==> config.mk <==
export PLATFORM = ihp-sg13g2
export DESIGN_NAME = ram_port_arbiter_flat
export DESIGN_NICKNAME = d
export VERILOG_FILES = /design/src/rtl/ram_port_arbiter_if.sv /design/src/rtl/ram_port_arbiter.sv /design/src/flat_wrapper.sv
export SDC_FILE = /design/constraint.sdc
export NUM_CORES = 1
export LEC_CHECK = 0
export BUFFER_PORTS_ARGS = -buffer_cell sg13g2_buf_1
export CORE_MARGIN = 20
export CORE_UTILIZATION = 25
export DETAILED_ROUTE_END_ITERATION = 6
export GPL_TIMING_DRIVEN = 0
export PLACE_DENSITY_LB_ADDON = 0.25
export SLEW_MARGIN = 30
export SYNTH_ARGS = -nofsm -noshare
export SYNTH_HDL_FRONTEND = slang
export SYNTH_SLANG_ARGS = --single-unit
==> constraint.sdc <==
create_clock -name CLK -period 1.3 [get_ports CLK]
set_input_delay 0.26 -clock CLK [delete_from_list [all_inputs] [get_ports CLK]]
set_output_delay 0.26 -clock CLK [all_outputs]
set_load 0.02 [all_outputs]
==> src/rtl/ram_port_arbiter_if.sv <==
// ram_port_arbiter_if
//  Bundles the instruction requester, data requester and RAM port signals
//  that meet at the shared-RAM arbiter.
//  Parameter: NREQ - number of instruction requesters.
//  Signals:
//    iREN/iaddr        instruction read request and word address, per requester
//    iwait/iload       instruction stall and read data, per requester
//    dREN/dWEN/daddr   data read/write request and address
//    dstore            data write value
//    dwait/dload       data stall and read data
//    ramREN/ramWEN     RAM enables
//    ramaddr/ramstore  RAM address and write data
//    ramload/ramstate  RAM read data and status (FREE, BUSY, ACCESS, ERROR)
//  Modports: slave  - the arbiter
//            master - the requesters and the RAM model driving them
interface ram_port_arbiter_if #(parameter int NREQ = 2);
  logic [NREQ-1:0]        iREN;
  logic [NREQ-1:0][31:0]  iaddr;
  logic [NREQ-1:0]        iwait;
  logic [NREQ-1:0][31:0]  iload;
  logic                   dREN;
  logic                   dWEN;
  logic [31:0]            daddr;
  logic [31:0]            dstore;
  logic                   dwait;
  logic [31:0]            dload;
  logic                   ramREN;
  logic                   ramWEN;
  logic [31:0]            ramaddr;
  logic [31:0]            ramstore;
  logic [31:0]            ramload;
  logic [1:0]             ramstate;

  modport slave (
    input  iREN, iaddr, dREN, dWEN, daddr, dstore, ramload, ramstate,
    output iwait, iload, dwait, dload, ramREN, ramWEN, ramaddr, ramstore
  );

  modport master (
    output iREN, iaddr, dREN, dWEN, daddr, dstore, ramload, ramstate,
    input  iwait, iload, dwait, dload, ramREN, ramWEN, ramaddr, ramstore
  );
endinterface

==> src/rtl/ram_port_arbiter.sv <==
// ram_port_arbiter
//  Shares one RAM port between NREQ instruction fetch requesters and one data
//  requester. The grant is registered and held until the owner's transaction
//  completes (owner request high while ramstate==ACCESS). Data has priority;
//  instruction requesters are served round-robin. Back-to-back grants are
//  decided on the completion cycle, so there is no idle cycle between them.
//  Parameters: NREQ (>=1), DSTREAK_MAX (1..7)
//  Ports:
//    CLK  - system clock, rising edge
//    RST  - asynchronous reset, active-high; abandons any transaction
//    bus  - ram_port_arbiter_if.slave (requester and RAM side signals)
//  Optional feature macro: RAM_ARB_STARVE_GUARD_EN
//    When defined, after DSTREAK_MAX consecutive data completions with an
//    instruction request pending, the round-robin instruction requester wins
//    one arbitration over data. When undefined, data priority is strict.
//
//  state | meaning
//  IDLE  | nobody owns the RAM port, ram* outputs 0
//  DGNT  | data requester owns the port
//  IGNT  | instruction requester gnt_idx owns the port
module ram_port_arbiter #(
  parameter int NREQ        = 2,
  parameter int DSTREAK_MAX = 4
) (
  input logic               CLK,
  input logic               RST,
  ram_port_arbiter_if.slave bus
);

  localparam int IW = (NREQ > 1) ? $clog2(NREQ) : 1;

  localparam logic [1:0] IDLE = 2'd0;
  localparam logic [1:0] DGNT = 2'd1;
  localparam logic [1:0] IGNT = 2'd2;

  // ramstate encoding: FREE=0, BUSY=1, ACCESS=2, ERROR=3
  localparam logic [1:0] RS_ACCESS = 2'd2;

  if (NREQ < 1 || DSTREAK_MAX < 1 || DSTREAK_MAX > 7) begin : g_bad_param
    $error("ram_port_arbiter: NREQ must be >= 1 and DSTREAK_MAX in 1..7");
  end

  logic [1:0]    state, state_nxt;
  logic [IW-1:0] gnt_idx, gnt_idx_nxt;
  logic [IW-1:0] rr_ptr, rr_ptr_nxt;
  logic [IW-1:0] scan_base, pick_idx;
  logic          pick_vld;
  logic          d_req, own_req, done, arb;
  logic          force_i;

  function automatic logic [IW-1:0] wrap_inc(input logic [IW-1:0] v);
    if (int'(v) == NREQ - 1) return '0;
    return v + 1'b1;
  endfunction

  assign d_req = bus.dREN | bus.dWEN;

  always_comb begin
    own_req = 1'b0;
    case (state)
      DGNT:    own_req = d_req;
      IGNT:    own_req = bus.iREN[gnt_idx];
      default: own_req = 1'b0;
    endcase
  end

  assign done = own_req && (bus.ramstate == RS_ACCESS);
  // Re-arbitrate when idle, on completion, or when the owner abandons its request.
  assign arb  = done | ~own_req;

  // On an instruction completion the scan already starts past the finishing
  // requester, otherwise its still-high request would win again.
  assign scan_base = (state == IGNT && done) ? wrap_inc(gnt_idx) : rr_ptr;

  always_comb begin
    int            idx_i;
    logic [IW-1:0] idx;
    pick_vld = 1'b0;
    pick_idx = '0;
    idx_i    = 0;
    idx      = '0;
    for (int k = 0; k < NREQ; k++) begin
      idx_i = int'(scan_base) + k;
      if (idx_i >= NREQ) idx_i = idx_i - NREQ;
      idx = IW'(idx_i);
      if (!pick_vld && bus.iREN[idx]) begin
        pick_vld = 1'b1;
        pick_idx = idx;
      end
    end
  end

`ifdef RAM_ARB_STARVE_GUARD_EN
  logic [2:0] streak, streak_eff, streak_nxt;

  // streak_eff already includes a data completion happening this cycle.
  assign streak_eff = (state == DGNT && done && (|bus.iREN) && streak != 3'd7)
                      ? streak + 3'd1 : streak;
  assign force_i    = pick_vld && (streak_eff == 3'(DSTREAK_MAX));

  always_comb begin
    streak_nxt = streak_eff;
    if (!(|bus.iREN))                    streak_nxt = '0;
    else if (arb && state_nxt == IGNT)   streak_nxt = '0;
  end

  always_ff @(posedge CLK or posedge RST) begin
    if (RST) streak <= '0;
    else     streak <= streak_nxt;
  end
`else
  assign force_i = 1'b0;
`endif

  always_comb begin
    state_nxt   = state;
    gnt_idx_nxt = gnt_idx;
    rr_ptr_nxt  = rr_ptr;
    if (state == IGNT && done) rr_ptr_nxt = wrap_inc(gnt_idx);
    if (arb) begin
      if (d_req && !force_i) begin
        state_nxt = DGNT;
      end else if (pick_vld) begin
        state_nxt   = IGNT;
        gnt_idx_nxt = pick_idx;
      end else begin
        state_nxt = IDLE;
      end
    end
  end

  always_ff @(posedge CLK or posedge RST) begin
    if (RST) begin
      state   <= IDLE;
      gnt_idx <= '0;
      rr_ptr  <= '0;
    end else begin
      state   <= state_nxt;
      gnt_idx <= gnt_idx_nxt;
      rr_ptr  <= rr_ptr_nxt;
    end
  end

  // Enables follow the owner's live request, so an abandoned request drops
  // the RAM enable in the same cycle.
  always_comb begin
    bus.ramREN   = 1'b0;
    bus.ramWEN   = 1'b0;
    bus.ramaddr  = '0;
    bus.ramstore = '0;
    bus.iwait    = '1;
    bus.iload    = '0;
    bus.dwait    = 1'b1;
    bus.dload    = '0;
    case (state)
      DGNT: begin
        bus.ramaddr  = bus.daddr;
        bus.ramWEN   = bus.dWEN;
        bus.ramREN   = bus.dREN & ~bus.dWEN;
        bus.ramstore = bus.dWEN ? bus.dstore : 32'h0;
        if (done) begin
          bus.dwait = 1'b0;
          bus.dload = bus.dWEN ? 32'h0 : bus.ramload;
        end
      end
      IGNT: begin
        bus.ramaddr = bus.iaddr[gnt_idx];
        bus.ramREN  = bus.iREN[gnt_idx];
        if (done) begin
          bus.iwait[gnt_idx] = 1'b0;
          bus.iload[gnt_idx] = bus.ramload;
        end
      end
      default: ;
    endcase
  end

endmodule

==> src/flat_wrapper.sv <==
// flat-port wrapper written by rule: the top's interface ports become plain ports
module ram_port_arbiter_flat 
#(
  parameter int NREQ        = 2,
  parameter int DSTREAK_MAX = 4
)
  (CLK, RST, bus_iREN, bus_iaddr, bus_dREN, bus_dWEN, bus_daddr, bus_dstore, bus_ramload, bus_ramstate, bus_iwait, bus_iload, bus_dwait, bus_dload, bus_ramREN, bus_ramWEN, bus_ramaddr, bus_ramstore);
  ram_port_arbiter_if #(.NREQ(NREQ)) bus_i ();
  input logic CLK;
  input logic RST;
  input wire logic [$bits(bus_i.iREN)-1:0] bus_iREN;
  input wire logic [$bits(bus_i.iaddr)-1:0] bus_iaddr;
  input wire logic [$bits(bus_i.dREN)-1:0] bus_dREN;
  input wire logic [$bits(bus_i.dWEN)-1:0] bus_dWEN;
  input wire logic [$bits(bus_i.daddr)-1:0] bus_daddr;
  input wire logic [$bits(bus_i.dstore)-1:0] bus_dstore;
  input wire logic [$bits(bus_i.ramload)-1:0] bus_ramload;
  input wire logic [$bits(bus_i.ramstate)-1:0] bus_ramstate;
  output wire logic [$bits(bus_i.iwait)-1:0] bus_iwait;
  output wire logic [$bits(bus_i.iload)-1:0] bus_iload;
  output wire logic [$bits(bus_i.dwait)-1:0] bus_dwait;
  output wire logic [$bits(bus_i.dload)-1:0] bus_dload;
  output wire logic [$bits(bus_i.ramREN)-1:0] bus_ramREN;
  output wire logic [$bits(bus_i.ramWEN)-1:0] bus_ramWEN;
  output wire logic [$bits(bus_i.ramaddr)-1:0] bus_ramaddr;
  output wire logic [$bits(bus_i.ramstore)-1:0] bus_ramstore;
  assign bus_i.iREN = bus_iREN;
  assign bus_i.iaddr = bus_iaddr;
  assign bus_i.dREN = bus_dREN;
  assign bus_i.dWEN = bus_dWEN;
  assign bus_i.daddr = bus_daddr;
  assign bus_i.dstore = bus_dstore;
  assign bus_i.ramload = bus_ramload;
  assign bus_i.ramstate = bus_ramstate;
  assign bus_iwait = bus_i.iwait;
  assign bus_iload = bus_i.iload;
  assign bus_dwait = bus_i.dwait;
  assign bus_dload = bus_i.dload;
  assign bus_ramREN = bus_i.ramREN;
  assign bus_ramWEN = bus_i.ramWEN;
  assign bus_ramaddr = bus_i.ramaddr;
  assign bus_ramstore = bus_i.ramstore;
  ram_port_arbiter #(.NREQ(NREQ), .DSTREAK_MAX(DSTREAK_MAX)) u_core (.CLK(CLK), .RST(RST), .bus(bus_i));
endmodule
# --- Word-level counts from Yosys, hierarchy flattened ---
# Index checks and enable logic that the tools add are counted.
classes:
  order_cmp: 6
  eq_ne: 3
  bitwise: 8
  n_addsub: 4
  reduce_logical: 6
  n_mux: 41
op_table:
  columns: ["op", "n"]
  rows:
  - ["32-bit two-way mux", 8]
  - ["64-bit two-way mux", 2]
  - ["64-bit AND", 1]
  - ["32-bit one-hot mux with 2 select lines", 1]
  - ["32-bit demux with 1-bit select", 1]
  - ["1-bit two-way mux", 22]
  - ["2-bit two-way mux", 4]
  - ["1-bit by 2-bit < comparator with 1-bit output, second input constant", 3]
  - ["2-bit equality test, second input constant", 2]
  - ["1-bit logical AND", 4]
  - ["1-bit one-hot mux with 2 select lines", 2]
  - ["1-bit NOT", 3]
  - ["3-bit AND reduction", 1]
  - ["1-bit by 1-bit adder with 2-bit output, second input constant", 1]
  - ["2-bit by 1-bit equality test with 1-bit output, second input constant", 1]
  - ["1-bit by 2-bit greater-or-equal comparator with 1-bit output, second input constant", 1]
  - ["2-bit greater-or-equal comparator, second input constant", 1]
  - ["2-bit NOT", 1]
  - ["1-bit OR", 2]
  - ["1-bit subtractor, second input constant", 2]
  - ["1-bit adder, second input constant", 1]
  - ["1-bit AND", 1]
  - ["1-bit demux with 1-bit select", 1]
  - ["1-bit greater-or-equal comparator, second input constant", 1]
  - ["1-bit logical NOT", 1]
word_totals:
  output_inout_bits: 165
  word_cells: 71
  register_bits: 4
  inputBits: 168

# --- Logic depth before layout (Yosys ltp) ---
# Gate-level depths: netlist of the first run.
depth:
  depth_word: 16
  depth_mapped: 6
  depth_no_buf: 4

# --- Least setup slack after synthesis of the first run ---
# OpenSTA, ideal clock, no wires.
synth_timing:
  kind: "reg2out"
  start: "register u_core.state[1]"
  end: "output bus_iload[54]"
  setup_slack_ps: 127
  stages_incl_launch_ff: 7
  t_arrival_ps: 913
  required_ps: 1040
  cell_sequence: "dfrbpq_1 -> nor2b_2 -> buf_8 -> nand3_1 -> nor2_2 -> buf_8 -> and2_1"
synth_via:
  elab_chain_cells: 5
synth_rtl:
  columns: ["item", "line_no", "rtl"]
  rows:
  - ["start: declaration", "ram_port_arbiter.sv:43", "logic [1:0] state, state_nxt;"]
  - ["start signal: assignment", "ram_port_arbiter.sv:138", "state <= state_nxt;"]
  - ["2-bit equality test or 2-bit by 1-bit equality test with 1-bit output (tied branches)", "ram_port_arbiter.sv:60, ram_port_arbiter.sv:155", null]
  - ["1-bit one-hot mux with 2 select lines", "ram_port_arbiter.sv:60", "case (state)"]
  - ["1-bit logical AND", "ram_port_arbiter.sv:67", "assign done = own_req && (bus.ramstate == RS_ACCESS);"]
  - ["64-bit two-way mux", "ram_port_arbiter.sv:169", "if (done) begin"]
  - ["64-bit two-way mux (*)", "ram_port_arbiter.sv:155", "case (state)"]
  - ["end: declaration", "flat_wrapper.sv:20", "output wire logic [$bits(bus_i.iload)-1:0] bus_iload;"]
# Mark *: on every way between the ends. The rest lies on a longest branch, timed or not.

# --- Worst setup path after layout of the first run ---
layout_timing:
  start: "register u_core.state[1]"
  end: "output bus_iload[43]"
# The elaborated chain is that of the path after synthesis.

==> flow_summary_export.csv, run 1 <==
group,metric,value,unit
status,violations,"setup timing",
sta,setup_viol,146,
setup_path,timing.rr.end,"u_core.rr_ptr",
synthesis,synthesis.instances,289,
floorplanning,die_w,150,um
global_route,track_usage,12.5,%
placement,place_area,5610,um2
sta,skew,1.05,ps
synthesis,synth_warnings,1,
sta,slew_headroom,92.1,%
finish,post-route-util,78.5,%
setup_path,critPathLaunchType,"flop",
sta,timing.final.crit_period,1560,ps
finish,fin_nets,875,
setup_path,ff2ff_setup_slack,-240,ps
sta,tightest_slew,199,ps
setup_path,cp.required,1040,ps
pwr,p_per_area,160,nW/um2
global_route,grt_pass1_wl,30400,um
route,vias,3925,
setup_path,crit_arrival,1300,ps
finish,final_area,9140,um2
setup_path,worstReg2RegStart,"u_core.state[1]",
finish,fin_cells,705,
synthesis,synthesis.nets,457,
sta,fin_ws,-264,ps
status,status,"finished with violations",
clock_tree,cts_made_buffers,3,
floorplanning,row_count,28,
clock_tree,clk_path_buf_depth,2,
finish,mostFrequentLayoutCell,"buf_1",
job,drv_cap,0,
floorplanning,ioPinCount,333,
clock_tree,cts_tree,"done",
finish,drive_gt1_share,39.4,%
setup_path,endpoint,"bus_iload[43]",
route,drc_errors,0,
route,drt_iter0_drc,264,
clock_tree,cts-root-buf,"buf_4",
floorplanning,die_y,150,um
finish,area_delta_synth_final,200,%
finish,n_fill_cell,433,
pwr,vdd_drop_max,3.50,mV
clock_tree,postCtsHoldBufs,0,
setup_path,crit_start,"u_core.state[1]",
global_route,antenna_found_initial,0,
route,ant_nets,0,
finish,n_antenna_cell,0,
synthesis,ys_seq_area_share,6.44,%
placement,dp.cells,643,
clock_tree,cts.sinks,4,
sta,rsz0062_at_grt,"true",
finish,final_cell_mix,"buf_1 (206), buf_8 (154), and2_1 (99)",
floorplanning,nWellTaps,0,
synthesis,synth_area,3040,um2
route,vias_per_cell,5.57,
global_route,grt_pass1_vias,3696,
synthesis,ys_types,20,
hold_path,hold_class,"reg2reg",
placement,io_buffers,332,
placement,hpwl,16700,um
setup_path,worst_setup_path_end_kind,"output port",
setup_path,cp_max_fo,8,
pwr,p_leak,318,nW
floorplanning,initial_core_util,26.2,%
setup_path,ff2ff_path_depth,15,
sta,fmax,0.639,GHz
route,route.detailed.wl_per_inst,37.0,um
setup_path,crit_type,"reg2out",
sta,post-route-period-util,120,%
clock_tree,h-tree-depth,1,
synthesis,synth_ff_type,"dfrbpq_1",
floorplanning,dieArea,22600,um2
clock_tree,insertion_delay,160,ps
clock_tree,path_clk_slew,30,ps
placement,routabilityCongestion,0.660,
route,dr.pass1.iters,4,
route,drt_wl_total,26100,um
hold_path,min_path_cells,2,
sta,finalMaxSlewViolations,0,
synthesis,synth_seq_cells,4,
synthesis,syn_avg_cell_area,10.5,um2
floorplanning,design.core.area,11600,um2
sta,hold_violations,0,
sta,drv_fanout,0,
global_route,gr-total-overflow,0,
sta,finalSetupTns,-19570,ps
global_route,grt_max_degree,9,
-- worst max-delay path: stages (launching register included) --
cell	delay, ps
dfrbpq_2	180
nor2b_2	130
buf_8	90
nand3_1	100
buf_1	100
nor2_2	70
buf_8	100
buf_16	70
buf_16	70
and2_1	130
buf_8	100
-- cell type report --
cell class              instances  area [um2]  share of cell area (%)
plain buffers                  22         466                    5.10
clock buffers                   3        43.5                   0.477
inverters                      38         225                    2.46
multi-input cells             222        2460                    26.9
flip-flops and latches          4         200                    2.18
repair buffers                416        5740                    62.8
-- Yosys cell counts, types with 2 or more instances --
| library cell | instances | area (um2) |
|---|---|---|
| and2_1 | 129 | 1170 |
| inv_1 | 38 | 207 |
| a22oi_1 | 33 | 358 |
| mux2_1 | 33 | 599 |
| buf_1 | 18 | 131 |
| buf_8 | 4 | 94.3 |
| dfrbpq_1 | 4 | 196 |
| nand2b_1 | 4 | 36.3 |
| o21ai_1 | 4 | 36.3 |
| a21oi_1 | 3 | 27.2 |
| buf_2 | 3 | 27.2 |
| nand3_1 | 3 | 27.2 |
| nand2_1 | 2 | 14.5 |
| nand3b_1 | 2 | 25.4 |
| nor2_1 | 2 | 14.5 |
| nor2_2 | 2 | 21.8 |
| nor2b_2 | 2 | 25.4 |
-- registers in the layout (all words and copies together), names as in the netlist --
register and count:
u_core.gnt_idx 1, u_core.rr_ptr 1, u_core.state 2
-- metal layers --
metal	routed length, um	vias to the layer above	share of wire (%)	global-route usage (%)
Metal4	2250	4	8.6	0.395
Metal1	-	1769	-	-
Metal2	12600	1891	48	31.2
Metal5	9	-	0.035	0
Metal3	11200	261	43	19.7
-- timing repair --
action | 4_1_cts | 5_1_grt
gates resized for setup | 315 | 145
pin swaps | 43 | 17
cloned | 0 | 0
endpoints found under the setup margin | 153 | 164
setup buffers | 64 | 13
-- kinds of logic (layout without fill, tap and decap cells) --
logic type | Yosys count | count (layout) | share of synthesized area [%]
AOI/OAI and AO/OA | 40 | 40 | 13.9
buffers and inverters | 63 | 479 | 15.1
DFF | 4 | 4 | 6.44
muxes | 33 | 33 | 19.7
and+or+nand+nor | 149 | 149 | 44.9
-- metrics by stage --
step	hold WS [ps]	worst slack [ps]	power, W
2_1_floorplan	288	127	0.000640
6_report	335	-264	0.00147
4_1_cts	336	-155	0.00130
3_5_place_dp	319	-330	0.000935
5_1_grt	356	-322	0.00154
3_3_place_gp	314	-212	0.000903
-- how the worst min path moves through the flow --
| stage | start | end |
|---|---|---|
| floorplan | u_core.rr_ptr | u_core.rr_ptr |
| global placement | u_core.rr_ptr | u_core.rr_ptr |
| detailed placement | u_core.rr_ptr | u_core.rr_ptr |
| CTS | u_core.rr_ptr | u_core.rr_ptr |
| global route | u_core.rr_ptr | u_core.rr_ptr |
| finish | u_core.rr_ptr | u_core.rr_ptr |
-- power by group --
| part | internal, W | switching (W) |
|---|---|---|
| Clock | 0.0000837 | 0.0000363 |
| Combinational | 0.000681 | 0.000482 |
| Sequential | 0.000180 | 0.00000295 |
Note: power is estimated with default switching activity, not from simulation.
==> inputs of run 2 (changes only) <==
--- a/config.mk
+++ b/config.mk
@@ -11,6 +11,7 @@
 export DETAILED_ROUTE_END_ITERATION = 6
 export GPL_TIMING_DRIVEN = 0
 export PLACE_DENSITY_LB_ADDON = 0.25
+export RECOVER_POWER = 25
 export SLEW_MARGIN = 30
 export SYNTH_ARGS = -nofsm -noshare
 export SYNTH_HDL_FRONTEND = slang
==> constraint.sdc (replaced) <==
create_clock -name CLK -period 1.3 [get_ports CLK]
set_input_delay 0.26 -clock CLK [delete_from_list [all_inputs] [get_ports CLK]]
set_output_delay 0.26 -clock CLK [all_outputs]
set_load 0.1 [all_outputs]
==> run 2 against run 1 <==
The run still ends with setup timing unresolved. Combinational power increased by 66%. Global-route usage increased by 1.6 points. Critical path depth decreased by 1. Critical endpoint is now bus_iload[57]. Utilization increased by 17 points. First-iteration DRC count increased by 93%. Clock-buffer cell count unchanged. Die area unchanged.
==> flow_summary_export.csv, run 2 (synthesis results as in run 1) <==
group,metric,value,unit
status,status,"finished with violations",
status,violations,"setup timing",
sta,tightest_slew,222,ps
clock_tree,postCtsHoldBufs,0,
finish,reg_top3,"u_core.state: 2 flops, u_core.gnt_idx: 1 flops, u_core.rr_ptr: 1 flops",
global_route,grt_pass1_wl,33300,um
sta,slew_headroom,91.2,%
sta,post-route-period-util,129,%
finish,fin_nets,851,
global_route,grt_pass1_vias,3569,
sta,fmax,0.595,GHz
setup_path,cp.required,1040,ps
pwr,p_leak,296,nW
placement,hpwl,16400,um
pwr,vdd_drop_max,5.11,mV
setup_path,crit_type,"reg2out",
global_route,gr-total-overflow,0,
finish,final_area,11100,um2
setup_path,worst_setup_path_end_kind,"output port",
floorplanning,die_w,150,um
floorplanning,ioPinCount,333,
global_route,track_usage,14.0,%
clock_tree,h-tree-depth,1,
sta,setup_viol,164,
finish,regMostFlops,"u_core.state",
global_route,grt_max_degree,9,
pwr,total_power,0.00224,W
sta,timing.final.crit_period,1680,ps
sta,skew,4.96,ps
floorplanning,initial_core_util,26.2,%
floorplanning,design.core.area,11600,um2
route,route.detailed.wl_per_inst,46.6,um
hold_path,hold_class,"in2async",
clock_tree,path_clk_slew,30,ps
pwr,p_per_area,202,nW/um2
clock_tree,cts.sinks,4,
floorplanning,dieArea,22600,um2
setup_path,ff2ff_path_depth,9,
route,drc_errors,0,
route,drt_iter0_drc,509,
sta,hold_violations,0,
placement,io_buffers,332,
route,drt_wl_total,31700,um
clock_tree,clk_path_buf_depth,2,
sta,drv_fanout,0,
setup_path,cp_max_fo,8,
finish,mostFrequentLayoutCell,"buf_1",
route,vias,4220,
placement,routabilityCongestion,0.664,
route,vias_per_cell,6.20,
finish,n_antenna_cell,0,
sta,fin_ws,-380,ps
clock_tree,cts-root-buf,"buf_4",
sta,finalMaxSlewViolations,0,
placement,place_area,5830,um2
route,ant_nets,0,
clock_tree,cts_made_buffers,3,
finish,drive_gt1_share,53.2,%
finish,n_fill_cell,169,
floorplanning,die_y,150,um
sta,finalSetupTns,-32900,ps
finish,final_cell_mix,"buf_1 (185), buf_8 (151), and2_2 (117)",
finish,area_delta_synth_final,265,%
route,dr.pass1.iters,5,
setup_path,critPathLaunchType,"flop",
sta,rsz0062_at_grt,"true",
global_route,antenna_found_initial,0,
finish,largest_register_ffs,2,
clock_tree,cts_tree,"done",
job,drv_cap,0,
floorplanning,row_count,28,
setup_path,crit_arrival,1420,ps
floorplanning,nWellTaps,0,
clock_tree,insertion_delay,170,ps
[run 2: cell count changes in the layout (fill, tap and decap cells not counted), sizes merged]
cell  change
buf      -24
[run 2: repair_timing]
action	in CTS	in global routing
endpoints found under the setup margin	165	165
gates resized for setup	579	124
pin swaps	17	18
gates cloned	0	0
setup buffers	18	22
[run 2: worst paths after layout]
kind                       slack, ps            start               to
max in group asynchronous        890              RST   u_core.gnt_idx
max reg2reg                      -40  u_core.state[1]   u_core.gnt_idx
min in group CLK                 380    u_core.rr_ptr    u_core.rr_ptr
max                             -380  u_core.state[1]    bus_iload[57]
min                              380              RST  u_core.state[1]
min reg2reg                      380    u_core.rr_ptr    u_core.rr_ptr
[run 2: layer usage]
layer / GRT usage, % / routed length (um) / vias up
Metal1: - / - / 1721
Metal2: 34.5 / 14700 / 2140
Metal3: 22.3 / 13800 / 355
Metal4: 0.852 / 3120 / 4
Metal5: 0 / 51 / -
[run 2: per-stage QoR]
stage               hold slack [ps]  instances  worst slack [ps]  util [%]
finish                          379        681              -380      95.5
global route                    391        681              -439      95.5
CTS                             336        663              -197      80.2
detailed placement              326        643              -563      50.1
global placement                322        621              -453      48.8
floorplan                       288        289             -95.9         -
[run 2: layout make-up]
class,count,area (um2),share of cell area [%]
plain buffers,24,622,5.60
flip-flops and latches,4,201,1.81
repair buffers,390,7400,66.6
clock buffers,3,43.5,0.392
inverters,38,223,2.01
multi-input cells,222,2610,23.5
[run 2: power breakdown]
group          switching [W]  internal, W  total [W]
Sequential        0.00000608     0.000181   0.000187
Combinational        0.00103     0.000893    0.00192
Clock              0.0000505    0.0000841   0.000135
[run 2: worst max-delay path, cell delays in order, from the launching register on]
cell,delay [ps]
dfrbpq_2,200
nor2b_2,140
buf_8,90
nand3_1,140
nor2_2,110
buf_8,110
buf_8,80
buf_16,70
and2_1,160
buf_8,150
==> inputs of run 3 (changes only) <==
==> constraint.sdc (replaced) <==
create_clock -name CLK -period 1.3 [get_ports CLK]
set_input_delay 0.26 -clock CLK [delete_from_list [all_inputs] [get_ports CLK]]
set_output_delay 0.26 -clock CLK [all_outputs]
set_load 0.01 [all_outputs]
==> run 3 against run 2 <==
The flow still finishes with violations (setup timing). Sequential power about the same. Non-clock buffer count rose by 25. Total power shrank 45%. Cell area shrank 33%. Via count decreased by 17%. Critical endpoint is now bus_iload[48]. Highest routed layer is now Metal4.
==> flow_summary_export.csv, run 3 (synthesis results as in run 1) <==
group,metric,value,unit
route,vias_per_cell,4.95,
route,drt_iter0_drc,148,
floorplanning,die_y,150,um
global_route,track_usage,11.3,%
finish,drive_gt1_share,32.4,%
floorplanning,design.core.area,11600,um2
global_route,antenna_found_initial,0,
finish,mostFrequentLayoutCell,"buf_1",
job,drv_cap,0,
floorplanning,die_w,150,um
setup_path,critPathLaunchType,"flop",
sta,timing.final.crit_period,1550,ps
setup_path,cp.required,1040,ps
sta,finalMaxSlewViolations,0,
floorplanning,nWellTaps,0,
global_route,grt_pass1_wl,27800,um
pwr,switchingPower,0.000415,W
finish,n_antenna_cell,0,
route,dr.pass1.iters,4,
pwr,p_leak,346,nW
global_route,gr-total-overflow,0,
sta,post-route-period-util,119,%
sta,finalSetupTns,-15600,ps
setup_path,worst_setup_path_end_kind,"output port",
route,drt_wl_total,20700,um
placement,place_area,5610,um2
sta,skew,0.0706,ps
placement,routabilityCongestion,0.660,
clock_tree,clk_path_buf_depth,2,
clock_tree,h-tree-depth,1,
clock_tree,insertion_delay,160,ps
hold_path,hold_class,"reg2reg",
global_route,grt_pass1_vias,3577,
floorplanning,ioPinCount,333,
finish,regMostFlops,"u_core.state",
placement,dpl_worst_slack,-300,ps
clock_tree,cts_made_buffers,3,
pwr,p_per_area,166,nW/um2
status,status,"finished with violations",
sta,fmax,0.645,GHz
finish,fin_cells,706,
pwr,pwr-share-clk,9.6,%
route,route.detailed.wl_per_inst,29.3,um
pwr,pwr-share-comb,75.6,%
finish,post-route-util,64.3,%
finish,largest_register_ffs,2,
setup_path,cp_max_fo,8,
clock_tree,cts.sinks,4,
finish,final_cell_mix,"buf_1 (225), buf_2 (163), and2_1 (127)",
placement,io_buffers,332,
sta,drv_fanout,0,
finish,reg_top3,"u_core.state: 2 flops, u_core.gnt_idx: 1 flops, u_core.rr_ptr: 1 flops",
sta,fin_ws,-251,ps
setup_path,crit_arrival,1290,ps
setup_path,crit_type,"reg2out",
finish,area_delta_synth_final,146,%
floorplanning,row_count,28,
clock_tree,cts-root-buf,"buf_4",
sta,setup_viol,151,
sta,hold_violations,0,
route,vias,3496,
status,violations,"setup timing",
route,drc_errors,0,
clock_tree,path_clk_slew,30,ps
finish,final_area,7480,um2
finish,fin_nets,876,
clock_tree,cts_tree,"done",
pwr,vdd_drop_max,2.68,mV
global_route,grt_max_degree,9,
clock_tree,postCtsHoldBufs,0,
sta,rsz0062_at_grt,"true",
placement,dp.cells,643,
pwr,p_int,0.000824,W
pwr,swShare,33.5,%
route,ant_nets,0,
placement,hpwl,16700,um
floorplanning,initial_core_util,26.2,%
finish,n_fill_cell,602,
sta,slew_headroom,92.2,%
sta,tightest_slew,195,ps
floorplanning,dieArea,22600,um2
pwr,power_frac_seq,14.8,%
## run 3: power groups by stage
stage | Combinational, W | Clock [W] | Sequential, W
global placement | 0.000662 | 0 | 0.000182
global route | 0.00100 | 0.000132 | 0.000184
CTS | 0.000859 | 0.000122 | 0.000182
finish | 0.000937 | 0.000119 | 0.000184
floorplan | 0.000400 | 0 | 0.000181
detailed placement | 0.000693 | 0 | 0.000182
## run 3: area by class of cell
class                           instances  area [um2]  area share [%]
Inverter                               38         212            2.84
Multi-Input combinational cell        222        2410            32.2
Timing Repair Buffer                  417        4140            55.3
Sequential cell                         4         200            2.67
Buffer                                 22         481            6.42
Clock buffer                            3        43.5           0.582
## run 3: what timing repair did
action	4_1_cts	5_1_grt
setup endpoints to repair	152	160
setup buffers	61	12
resized for setup	225	67
pin swaps	31	10
## run 3: worst max-delay path, cell delays in order (launching register included)
cell	delay, ps
dfrbpq_2	180
nor2b_2	130
buf_8	90
nand3_1	120
buf_1	100
nor2_2	70
buf_8	100
buf_16	70
buf_16	70
and2_2	120
buf_8	80
## run 3: path summary, 6_finish.rpt
path                            startpoint              end  slack (ps)  cells after the start
max                        u_core.state[1]    bus_iload[48]        -250                     10
max reg2reg                u_core.state[1]    u_core.rr_ptr        -180                     16
min reg2reg                  u_core.rr_ptr    u_core.rr_ptr         340                      2
min                          u_core.rr_ptr    u_core.rr_ptr         340                      2
max in group asynchronous              RST  u_core.state[0]         910                      2
min in group asynchronous              RST  u_core.state[1]         370                      2
## run 3: through the flow
stage	power (W)	hold WS, ps
2_1_floorplan	0.000581	288
3_3_place_gp	0.000844	314
3_5_place_dp	0.000876	319
4_1_cts	0.00116	336
5_1_grt	0.00132	356
6_report	0.00124	335
## run 3: per-layer routing
| layer | wire [um] | global-route usage (%) |
|---|---|---|
| Metal2 | 10200 | 27.2 |
| Metal3 | 9850 | 18.9 |
| Metal5 | 0 | 0 |
| Metal4 | 643 | 0 |
